### src/rtl/io_bridge_pkg.sv
// Shared types and default parameter values for the io_bridge CPU/host port bridge.
package io_bridge_pkg;

    typedef enum logic [1:0] {
        ST_IDLE,
        ST_WAIT,
        ST_ACK
    } rd_state_e;

    localparam int DEF_DATA_W    = 16;
    localparam int DEF_IN_DEPTH  = 4;
    localparam int DEF_OUT_DEPTH = 4;
    localparam int DEF_TIMEOUT   = 64;

endpackage

### src/rtl/io_bridge_fifo.sv
// io_fifo: synchronous FIFO with a combinational head. A push is ignored while
// the FIFO is full and a pop is ignored while it is empty.
module io_fifo
    import io_bridge_pkg::*;
#(
    parameter int WIDTH = DEF_DATA_W,
    parameter int DEPTH = DEF_IN_DEPTH
) (
    input  logic             clk,
    input  logic             rst_n,
    input  logic             push,
    input  logic [WIDTH-1:0] push_data,
    input  logic             pop,
    output logic [WIDTH-1:0] head,
    output logic             full,
    output logic             empty
);

    localparam int AW = $clog2(DEPTH);

    generate
        if (DEPTH < 2 || (DEPTH & (DEPTH - 1)) != 0) begin : g_bad_depth
            $error("io_fifo: DEPTH must be a power of two and at least 2");
        end
    endgenerate

    logic [WIDTH-1:0] mem_q [DEPTH];
    logic [AW-1:0]    wr_ptr_q, wr_ptr_d;
    logic [AW-1:0]    rd_ptr_q, rd_ptr_d;
    logic [AW:0]      count_q, count_d;
    logic             do_push;
    logic             do_pop;

    assign full    = (count_q == (AW+1)'(DEPTH));
    assign empty   = (count_q == '0);
    assign do_push = push && !full;
    assign do_pop  = pop && !empty;
    assign head    = mem_q[rd_ptr_q];

    // Power-of-two depth lets the pointers wrap by plain overflow.
    always_comb begin
        wr_ptr_d = wr_ptr_q + AW'(do_push);
        rd_ptr_d = rd_ptr_q + AW'(do_pop);
        count_d  = count_q + (AW+1)'(do_push) - (AW+1)'(do_pop);
    end

    always_ff @(posedge clk or negedge rst_n) begin
        if (!rst_n) begin
            wr_ptr_q <= '0;
            rd_ptr_q <= '0;
            count_q  <= '0;
        end else begin
            wr_ptr_q <= wr_ptr_d;
            rd_ptr_q <= rd_ptr_d;
            count_q  <= count_d;
        end
    end

    always_ff @(posedge clk) begin
        if (do_push) begin
            mem_q[wr_ptr_q] <= push_data;
        end
    end

endmodule

### src/rtl/io_bridge.sv
// io_bridge: host<->CPU bridge with an input FIFO read by a request/ack FSM and
// an output FIFO written by the CPU. Define IO_BRIDGE_TIMEOUT_EN to bound WAIT.
module io_bridge
    import io_bridge_pkg::*;
#(
    parameter int DATA_W    = DEF_DATA_W,
    parameter int IN_DEPTH  = DEF_IN_DEPTH,
    parameter int OUT_DEPTH = DEF_OUT_DEPTH,
    parameter int TIMEOUT   = DEF_TIMEOUT
) (
    input  logic              clk,
    input  logic              rst_n,
    input  logic [DATA_W-1:0] host_in_data,
    input  logic              host_in_valid,
    output logic              host_in_ready,
    input  logic              cpu_in_req,
    output logic [DATA_W-1:0] cpu_in_data,
    output logic              cpu_in_ack,
    output logic              cpu_in_timeout,
    output logic              status,
    input  logic              cpu_out_we,
    input  logic [DATA_W-1:0] cpu_out_data,
    output logic              cpu_out_ready,
    output logic [DATA_W-1:0] host_out_data,
    output logic              host_out_valid,
    input  logic              host_out_ready
);

    generate
        if (TIMEOUT < 1 || TIMEOUT > 65535) begin : g_bad_timeout
            $error("io_bridge: TIMEOUT must be in 1..65535");
        end
    endgenerate

    rd_state_e         state_q, state_d;
    logic [DATA_W-1:0] data_q, data_d;
    logic [DATA_W-1:0] in_head;
    logic              in_full;
    logic              in_empty;
    logic              in_pop;
    logic              out_full;
    logic              out_empty;
    logic              wait_expired;

    io_fifo #(.WIDTH(DATA_W), .DEPTH(IN_DEPTH)) u_in_fifo (
        .clk       (clk),
        .rst_n     (rst_n),
        .push      (host_in_valid),
        .push_data (host_in_data),
        .pop       (in_pop),
        .head      (in_head),
        .full      (in_full),
        .empty     (in_empty)
    );

    io_fifo #(.WIDTH(DATA_W), .DEPTH(OUT_DEPTH)) u_out_fifo (
        .clk       (clk),
        .rst_n     (rst_n),
        .push      (cpu_out_we),
        .push_data (cpu_out_data),
        .pop       (host_out_ready),
        .head      (host_out_data),
        .full      (out_full),
        .empty     (out_empty)
    );

    assign host_in_ready  = !in_full;
    assign status         = !in_empty;
    assign cpu_out_ready  = !out_full;
    assign host_out_valid = !out_empty;
    assign cpu_in_ack     = (state_q == ST_ACK);
    assign cpu_in_data    = data_q;

`ifdef IO_BRIDGE_TIMEOUT_EN
    logic [15:0] wait_cnt_q, wait_cnt_d;
    logic        timeout_q, timeout_d;

    assign wait_expired   = (wait_cnt_q == 16'(TIMEOUT - 1));
    assign cpu_in_timeout = timeout_q;

    // Counts WAIT cycles; any exit from WAIT restarts it from zero.
    always_comb begin
        wait_cnt_d = '0;
        if (state_q == ST_WAIT && state_d == ST_WAIT) begin
            wait_cnt_d = wait_cnt_q + 16'd1;
        end
        timeout_d = (state_q == ST_WAIT) && cpu_in_req && in_empty && wait_expired;
    end

    always_ff @(posedge clk or negedge rst_n) begin
        if (!rst_n) begin
            wait_cnt_q <= '0;
            timeout_q  <= 1'b0;
        end else begin
            wait_cnt_q <= wait_cnt_d;
            timeout_q  <= timeout_d;
        end
    end
`else
    assign wait_expired   = 1'b0;
    assign cpu_in_timeout = 1'b0;
`endif

    // A word already present wins over an expiring wait in the same cycle.
    always_comb begin
        state_d = state_q;
        data_d  = data_q;
        in_pop  = 1'b0;
        unique case (state_q)
            ST_IDLE: begin
                if (cpu_in_req) begin
                    if (!in_empty) begin
                        state_d = ST_ACK;
                        in_pop  = 1'b1;
                        data_d  = in_head;
                    end else begin
                        state_d = ST_WAIT;
                    end
                end
            end
            ST_WAIT: begin
                if (!cpu_in_req) begin
                    state_d = ST_IDLE;
                end else if (!in_empty) begin
                    state_d = ST_ACK;
                    in_pop  = 1'b1;
                    data_d  = in_head;
                end else if (wait_expired) begin
                    state_d = ST_ACK;
                    data_d  = '0;
                end
            end
            ST_ACK: begin
                state_d = ST_IDLE;
            end
            default: begin
                state_d = ST_IDLE;
            end
        endcase
    end

    always_ff @(posedge clk or negedge rst_n) begin
        if (!rst_n) begin
            state_q <= ST_IDLE;
            data_q  <= '0;
        end else begin
            state_q <= state_d;
            data_q  <= data_d;
        end
    end

endmodule

### config.mk
export PLATFORM = ihp-sg13g2
export DESIGN_NAME = io_bridge
export DESIGN_NICKNAME = d
export VERILOG_FILES = /design/src/rtl/io_bridge_pkg.sv /design/src/rtl/io_bridge_fifo.sv /design/src/rtl/io_bridge.sv
export SDC_FILE = /design/constraint.sdc
export NUM_CORES = 1
export LEC_CHECK = 0
export ABC_AREA = 1
export BUFFER_PORTS_ARGS = -buffer_cell sg13g2_buf_2
export CAP_MARGIN = 40
export CELL_PAD_IN_SITES_DETAIL_PLACEMENT = 1
export CELL_PAD_IN_SITES_GLOBAL_PLACEMENT = 1
export CORE_AREA = 22 22 216 200
export DETAILED_ROUTE_END_ITERATION = 8
export DIE_AREA = 0 0 238 222
export PLACE_DENSITY = 0.71
export RECOVER_POWER = 100
export SLEW_MARGIN = 20
export SYNTH_ARGS = -nofsm -noshare
export SYNTH_HDL_FRONTEND = slang
export SYNTH_HIERARCHICAL = 1
export SYNTH_SLANG_ARGS = --single-unit
### constraint.sdc
create_clock -name clk -period 2 [get_ports clk]
set_clock_uncertainty 0.1 [all_clocks]
set_input_delay 0.6 -clock clk [delete_from_list [all_inputs] [get_ports clk]]
set_output_delay 0.6 -clock clk [all_outputs]
set_load 0.005 [all_outputs]
# Word-level counts from Yosys, hierarchy flattened
# Memories as Yosys holds them, arrays and structs flattened. A register that Yosys moved wholly into a read port is not among the register bits.
# Cells that the tools add are included.
[op_classes] eq_ne=8 mux=12 n_reduce_logical=16 add_sub_neg=8
[ops] operator="2-bit by 1-bit adder with 2-bit output" count=4
[ops] operator="2-bit 2-to-1 mux" count=4
[ops] operator="1-bit 2-to-1 mux" count=7
[ops] operator="3-bit by 1-bit adder with 3-bit output" count=2
[ops] operator="3-bit == test, second input constant" count=2
[ops] operator="3-bit logical NOT" count=2
[ops] operator="3-bit by 1-bit subtractor with 3-bit output" count=2
[ops] operator="1-bit logical NOT" count=5
[ops] operator="1-bit logical AND" count=4
[ops] operator="2-bit inequality test, second input constant" count=2
[ops] operator="2-bit case mux with 2 select lines" count=1
[ops] operator="3-bit inequality test, second input constant" count=1
[ops] operator="3-bit AND reduction" count=1
[ops] operator="2-bit by 1-bit == test with 1-bit output, second input constant" count=1
[ops] operator="2-bit == test, second input constant" count=1
[ops] operator="2-bit logical NOT" count=1
[ops] operator="2-bit by 1-bit inequality test with 1-bit output, second input constant" count=1
[ops] operator="2-bit AND reduction" count=1
[ops] operator="2-bit nonzero test" count=1
[ops] operator="2-bit OR reduction" count=1
[word_totals] wordCells=53 output_inout_bits=38 n_memories=2 input_bits=38 ram_bits=128 regBits=16
[memory_table] name="u_in_fifo.mem_q" words=4 word_bits=16 rd=1 rd_clocked_by_memory_dff=1 wr=1 line="io_bridge_fifo.sv:27" rtl="logic [WIDTH-1:0] mem_q [DEPTH];"
[memory_table] name="u_out_fifo.mem_q" words=4 word_bits=16 rd=1 rd_clocked_by_memory_dff=0 wr=1 line="io_bridge_fifo.sv:27"

# Logic depth before layout (Yosys ltp)
# Gate-level depths: netlist of the first run.
[depth] ltp_word=6 ltp_mapped=16 ltp_nobuf=14

# Cells and area by module
# The synthesis of the first run kept the hierarchy.
[modules_own_cells] mod="io_fifo" seq_area_each_um2=3478.2 cells_per_inst=361 area_each_um2=5950.6 instances=2
[modules_own_cells] mod="io_bridge" seq_area_each_um2=881.8 cells_per_inst=84 area_each_um2=1493.3 instances=1

# Least setup slack after synthesis of the first run
# Ideal clock, no wire load.
[synth_path] path_type="in2reg" startpoint="input cpu_in_req" endpoint="register u_in_fifo.count_q[2]" required_time_ns=1.782 n_path_buf=2 setup_ns=0.118 stages=12 arrival_ns=1.368 slack_ns=0.415 path_cell_list="nand3_1 -> buf_4 -> buf_16 -> inv_1 -> nand2_2 -> nor2_1 -> nor2b_1 -> nor2_1 -> nand2_1 -> nand2_1 -> nand2_1 -> nand2_1"
[synth_between] elab_chain_len=4
[synth_rtl] item="start: declaration" line="io_bridge.sv:16" rtl="input logic cpu_in_req,"
[synth_rtl] item="1-bit 2-to-1 mux" line="io_bridge.sv:111" rtl="if (cpu_in_req) begin"
[synth_rtl] item="1-bit 2-to-1 mux"
[synth_rtl] item="via in_pop" line="io_bridge.sv:40" rtl="logic in_pop;"
[synth_rtl] item="1-bit logical AND" line="io_bridge_fifo.sv:37" rtl="assign do_pop = pop && !empty;"
[synth_rtl] item="3-bit by 1-bit subtractor with 3-bit output" line="io_bridge_fifo.sv:44" rtl="count_d = count_q + (AW+1)'(do_push) - (AW+1)'(do_pop);"
[synth_rtl] item="via u_in_fifo.count_d[2]" line="io_bridge_fifo.sv:30" rtl="logic [AW:0] count_q, count_d;"
[synth_rtl] item="end signal: assignment" line="io_bridge_fifo.sv:55" rtl="count_q <= count_d;"
[synth_rtl] item="end: declaration" line="io_bridge_fifo.sv:30"
# The timed path passes the listed nets, and every way through them passes these cells.
# A chain may end at the register's enable or synchronous reset.

# Final worst setup path of the first run
[layout_path] startpoint="register u_out_fifo.rd_ptr_q[0]" endpoint="output host_out_data[9]"
[layout_between] elab_chain_len=1
[layout_rtl] item="start: declaration" line="io_bridge_fifo.sv:29" rtl="logic [AW-1:0] rd_ptr_q, rd_ptr_d;"
[layout_rtl] item="start signal: assignment" line="io_bridge_fifo.sv:54" rtl="rd_ptr_q <= rd_ptr_d;"
[layout_rtl] item="memory 4 x 16 bit"
[layout_rtl] item="end: declaration" line="io_bridge.sv:24" rtl="output logic [DATA_W-1:0] host_out_data,"
# No other way between the ends.

==> results of run 1 <==
==> cell usage after synthesis (9+ instances only) <==
library cell / instances / area (um2)
nand3_1: 21 / 191
inv_1: 58 / 316
dfrbpq_1: 160 / 7840
nor2_1: 9 / 65.3
a22oi_1: 32 / 347
a21oi_1: 64 / 581
buf_2: 11 / 99.8
buf_4: 17 / 247
nand2_1: 224 / 1630
buf_1: 19 / 138
o21ai_1: 128 / 1160
xnor2_1: 12 / 174
nand2_2: 22 / 240
==> through the flow <==
| step | setup slack, ns | cell area (um2) | std cells | total power, uW |
|---|---|---|---|---|
| after global placement | 0.373 | 15000 | 1032 | 10100 |
| after global routing | 0.0112 | 16400 | 1084 | 14300 |
| after detailed placement | 0.281 | 15000 | 1032 | 10200 |
| after floorplan | 0.415 | 14300 | 932 | 9000 |
| final | 0.141 | 16400 | 1084 | 13400 |
| after CTS | 0.0396 | 16500 | 1081 | 13700 |
==> worst paths after layout <==
kind	start	endpoint	slack [ns]	cells past startpoint
setup / recovery	u_out_fifo/rd_ptr_q[0]$_DFF_PN0_	host_out_data[9]	0.14	6
hold / removal	cpu_in_data[12]$_DFFE_PN0P_	cpu_in_data[12]$_DFFE_PN0P_	0.18	2
setup reg to reg	u_in_fifo/count_q[0]$_DFF_PN0_	u_in_fifo/count_q[2]$_DFF_PN0_	0.37	14
hold reg to reg	cpu_in_data[12]$_DFFE_PN0P_	cpu_in_data[12]$_DFFE_PN0P_	0.18	2
max in group asynchronous	rst_n	u_out_fifo/count_q[2]$_DFF_PN0_	1.04	2
min in group asynchronous	rst_n	cpu_in_data[4]$_DFFE_PN0P_	0.45	1
==> final cells by class <==
cell class	count	share of cell area
repair buffers	152	0.0732
clock buffers	49	0.0920
multi-input cells	532	0.277
flip-flops and latches	160	0.479
inverters	62	0.0212
tie cells	129	0.0573
==> worst max-delay path, stage by stage, from the launching register on <==
cell and delay, ns:
dfrbpq_2 0.20, inv_2 0.07, buf_4 0.13, buf_4 0.12, nand2_1 0.07, a22oi_1 0.10
buf_2 0.10
==> what timing repair did <==
| action | 4_1_cts | 5_1_grt |
|---|---|---|
| setup buffers | 0 | 3 |
| resized for setup | 5 | 2 |
| endpoints found under the setup margin | 7 | 10 |
==> power groups by stage <==
| stage | Sequential, uW | Combinational, uW | Clock (uW) |
|---|---|---|---|
| 2_1_floorplan | 6780 | 2210 | 0 |
| 6_report | 6940 | 3080 | 3430 |
| 5_1_grt | 7070 | 3600 | 3620 |
| 3_3_place_gp | 6980 | 3140 | 0 |
| 3_5_place_dp | 7000 | 3230 | 0 |
| 4_1_cts | 6980 | 3280 | 3470 |
==> cell families after synthesis <==
family / Yosys count / share of synthesized area
and+or+nand+nor: 292 / 0.172
DFF: 160 / 0.585
AOI/OAI and AO/OA: 224 / 0.156
other: 3 / 0.00163
buffers and inverters: 111 / 0.0681
xor gates and xnor gates: 16 / 0.0173
==> state kept, by name, indices dropped and copies added (netlist names) <==
signal / count
cpu_in_data: 16
state_q: 2
u_in_fifo/count_q: 3
u_in_fifo/mem_q: 64
u_in_fifo/rd_ptr_q: 2
u_in_fifo/wr_ptr_q: 2
u_out_fifo/count_q: 3
u_out_fifo/mem_q: 64
u_out_fifo/rd_ptr_q: 2
u_out_fifo/wr_ptr_q: 2
==> routing by layer <==
| metal | wire length [um] | part of all wire |
|---|---|---|
| Metal3 | 13000 | 0.49 |
| Metal2 | 13200 | 0.50 |
| Metal4 | 54 | 0.0021 |
| Metal5 | 0 | 0 |
==> flow_summary_export.csv, run 1 <==
group,metric,value,unit
power,pwr_density_cell,822,mW/mm2
layout,final_common_cell,"nand2_1",
worst_setup_path,worstSetupStartpointType,"flip-flop",
grt,grt_use_metal4,0,
drt,num_vias,5804,
drt,viasPerCell,5.35,
synthesis,syn_area,0.0134,mm2
synthesis,yosysWarnings,5,
layout,area_growth,22.1,%
cts,numCtsBuffers,49,
grt,grt_use_metal2,0.154,
grt,grt_usage,0.0678,
synthesis,synthDistinctLibCells,27,
layout,most-common-layout-cells,"nand2_1 (242), dfrbpq_1 (159), o21ai_1 (128), tiehi (128), buf_1 (106)",
worst_setup_path,worstSetupPathType,"reg2out",
grt,grt_remaining_overflow,0,
grt,grt-busiest-layer,"Metal2",
cts,clkSinkCount,160,
synthesis,ys_seq_area_frac,0.585,
layout,ff_latch_area,0.00784,mm2
layout,multi_input_area,0.00453,mm2
job,maxCapViolations,0,
floorplan,fp.dieH,222,um
grt,antenna_found_initial,0,
floorplan,taps,0,
timing,slew_viol_final,0,
power,ir_drop,0.0168,V
timing,final_hold_viol_count,0,
drt,drc_errors,0,
cts,path_clk_slew,0.02,ns
cts,h-tree-depth,5,
timing,slew_headroom,0.871,
grt,grt_use_metal3,0.121,
floorplan,die_area,0.0528,mm2
layout,diodes,0,
timing,setup_viol_count_final,0,
drt,drt_wl_total,26200,um
placed_design,gp_congestion,0.514,
placed_design,port_buffers,74,
worst_setup_path,worstPathArrival,1.16,ns
layout,fillCellCount,2340,
power,p_int,9930,uW
cts,clk_latency,0.37,ns
synthesis,ys.flop_type,"dfrbpq_1",
worst_setup_path,crit_path_max_fanout,8,
timing,finalCriticalPeriod,1.86,ns
timing,drv_fanout,1,
power,comb_power_share,0.229,
timing,max_freq,538,MHz
power,p_clk_frac,0.255,
drt,antenna_left,0,
floorplan,placementRows,46,
layout,nets,1124,
floorplan,dieWidth,238,um
placed_design,dp_hpwl,20100,um
timing,period_share,0.930,
layout,utilization,0.485,
drt,dr.pass1.iters,4,
synthesis,syn_area_per_cell,16.6,um2
worst_setup_path,cp-end-kind,"output pin",
floorplan,io_pins,76,
power,power_leakage,1.07,uW
timing,finalSetupTns,0,ns
floorplan,core-area,0.0337,mm2
synthesis,synthCells,806,
grt,grt_max_degree,17,
outcome,violations,"fanout limit",
grt,grt_pass1_wl,41800,um
cts,root_buffer,"buf_8",
cts,cts_buffer_depth,3,
power,swShare,0.262,
worst_hold_path,min_path_type,"reg2reg",
drt,drtIter0Drc,205,
drt,routedWlPerCell,24.2,um
power,p_sw,3520,uW
cts,hold_buffers,0,
layout,drive_gt1_frac,0.0978,
timing,hold_ws,0.184,ns
timing,rsz0062_at_grt,"no",
synthesis,synth_seq_cells,160,
timing,worstMarginPinSlew,0.325,ns
worst_setup_path,cp.required,1.30,ns
outcome,status,"finished with violations",
floorplan,initial_utilization,0.397,
cts,cts_tree,"built",
power,power_frac_seq,0.516,
grt,grt_pass1_vias,6526,
No activity file was read; power rests on OpenSTA's default activity.
==> inputs of run 2 (changes only) <==
--- a/config.mk
+++ b/config.mk
@@ -11,6 +11,7 @@
 export CELL_PAD_IN_SITES_DETAIL_PLACEMENT = 1
 export CELL_PAD_IN_SITES_GLOBAL_PLACEMENT = 1
 export CORE_AREA = 22 22 216 200
+export CTS_BUF_LIST = sg13g2_buf_8
 export DETAILED_ROUTE_END_ITERATION = 8
 export DIE_AREA = 0 0 238 222
 export PLACE_DENSITY = 0.71
==> run 2 against run 1 <==
Net effect:
- the run still ends with fanout limit unresolved
- cell area is 2.3% lower
- sequential share of layout area increased by 1.1 points
- core utilization decreased by 1.1 points
- worst hold slack worse by 0.0033 ns
- highest routed layer is now Metal5
- register-to-register slack gained 0.02 ns
- die area unchanged
- critical path depth is the same
==> flow_summary_export.csv, run 2 (same netlist as run 1, synthesis figures left out) <==
group,metric,value,unit
outcome,status,"finished with violations",
outcome,violations,"fanout limit",
job,maxCapViolations,0,
drt,num_vias,5805,
timing,rsz0062_at_grt,"no",
grt,grt_max_degree,17,
floorplan,dieWidth,238,um
layout,final_common_cell,"nand2_1",
worst_hold_path,hold_depth,2,
floorplan,placementRows,46,
layout,area_growth,19.3,%
cts,numCtsBuffers,49,
timing,period_share,0.923,
layout,diodes,0,
grt,grt_usage,0.0674,
grt,antenna_found_initial,0,
power,ir_drop,0.0130,V
cts,cts_tree,"built",
power,p_clk_frac,0.216,
placed_design,port_buffers,74,
placed_design,place_ws,0.281,ns
worst_setup_path,worstSetupStartpointType,"flip-flop",
timing,max_freq,542,MHz
cts,root_buffer,"buf_8",
floorplan,io_pins,76,
timing,finalSetupTns,0,ns
drt,wl_metal3,12900,um
grt,grt_remaining_overflow,0,
drt,wl_metal4,81,um
floorplan,taps,0,
drt,drtIter0Drc,201,
timing,timing.final.ws_setup,0.155,ns
timing,final_hold_viol_count,0,
floorplan,die_area,0.0528,mm2
grt,grt_pass1_vias,6508,
timing,setup_viol_count_final,0,
timing,slew_viol_final,0,
power,pwr_density_cell,799,mW/mm2
grt,grt_pass1_wl,41600,um
timing,slew_headroom,0.863,
layout,drive_gt1_frac,0.101,
drt,dr.pass1.iters,4,
timing,finalCriticalPeriod,1.85,ns
power,p_int,9350,uW
timing,worstMarginPinSlew,0.344,ns
layout,most-common-layout-cells,"nand2_1 (241), dfrbpq_1 (159), o21ai_1 (128), tiehi (128), buf_1 (101)",
placed_design,gp_congestion,0.514,
placed_design,dpl-instance-area,0.0150,mm2
timing,drv_fanout,1,
power,comb_power_share,0.240,
floorplan,initial_utilization,0.397,
power,power_leakage,1.09,uW
worst_hold_path,min_path_type,"reg2reg",
power,p_sw,3430,uW
placed_design,dp_hpwl,20100,um
worst_setup_path,reg2regPathDepth,14,
timing,hold_ws,0.181,ns
layout,fillCellCount,2369,
floorplan,core-area,0.0337,mm2
cts,h-tree-depth,5,
layout,final_cell_area,0.0160,mm2
drt,metal2_length,13100,um
drt,antenna_left,0,
worst_setup_path,worstSetupPathType,"reg2out",
layout,nets,1121,
floorplan,fp.dieH,222,um
power,power_frac_seq,0.543,
worst_setup_path,cp-end-kind,"output pin",
drt,drc_errors,0,
cts,clkSinkCount,160,
drt,routedWlPerCell,24.2,um
cts,clk_latency,0.30,ns
cts,cts_buffer_depth,3,
worst_setup_path,cp.required,1.30,ns
drt,drt_wl_total,26100,um
power,swShare,0.268,
worst_setup_path,crit_path_max_fanout,8,
cts,path_clk_slew,0.02,ns
drt,viasPerCell,5.37,
worst_setup_path,worstPathArrival,1.15,ns
## run 2: changes by cell type in the layout (fill, tap and decap cells not counted)
cell	change
buf_8	+16
buf_4	-1
buf_16	-16
nand2_1	-1
nand2_2	+1
buf_1	-5
buf_2	+3
## run 2: final cells by class
type	instances	area [um2]	area share
clock buffers	49	1160	0.0723
inverters	62	347	0.0217
multi-input cells	532	4530	0.284
flip-flops and latches	160	7840	0.490
tie cells	129	936	0.0586
repair buffers	149	1170	0.0734
## run 2: metal layers
metal,GRT usage,up-vias,part of all wire
Metal5,0,-,0.00027
Metal4,0,2,0.0031
Metal3,0.121,27,0.50
Metal2,0.153,2584,0.50
Metal1,-,3192,-
## run 2: worst paths after layout
kind,end,from,slack [ns]
max reg2reg,u_in_fifo/count_q[2]$_DFF_PN0_,u_in_fifo/count_q[0]$_DFF_PN0_,0.39
min reg2reg,cpu_in_data[12]$_DFFE_PN0P_,cpu_in_data[12]$_DFFE_PN0P_,0.18
min,cpu_in_data[12]$_DFFE_PN0P_,cpu_in_data[12]$_DFFE_PN0P_,0.18
max in group asynchronous,u_out_fifo/count_q[2]$_DFF_PN0_,rst_n,0.97
min in group asynchronous,cpu_in_data[8]$_DFFE_PN0P_,rst_n,0.51
max,host_out_data[9],u_out_fifo/rd_ptr_q[0]$_DFF_PN0_,0.15
## run 2: power by group through the flow
stage / clock (uW) / sequential [uW] / combinational [uW]
after floorplan: 0 / 6780 / 2210
after global placement: 0 / 6980 / 3140
after detailed placement: 0 / 7000 / 3230
after CTS: 2800 / 6970 / 3270
after global routing: 2940 / 7070 / 3580
final: 2760 / 6940 / 3070
## run 2: what timing repair did
item,in CTS,in global routing
resized for setup,1,5
cloned,0,0
setup buffers,0,0
setup endpoints to repair,4,14
pin swaps,0,0
hold buffers,0,0
## run 2: per-stage QoR
stage / instances / power, uW / util
final: 1081 / 12800 / 0.474
after global placement: 1032 / 10100 / 0.444
after CTS: 1081 / 13000 / 0.479
after detailed placement: 1032 / 10200 / 0.444
after floorplan: 932 / 9000 / -
after global routing: 1081 / 13600 / 0.474
## run 2: worst max-delay path, stage by stage (launching register included)
cell	delay (ns)
dfrbpq_2	0.22
inv_2	0.07
buf_4	0.12
buf_2	0.13
nand2_1	0.08
a22oi_1	0.11
buf_1	0.10
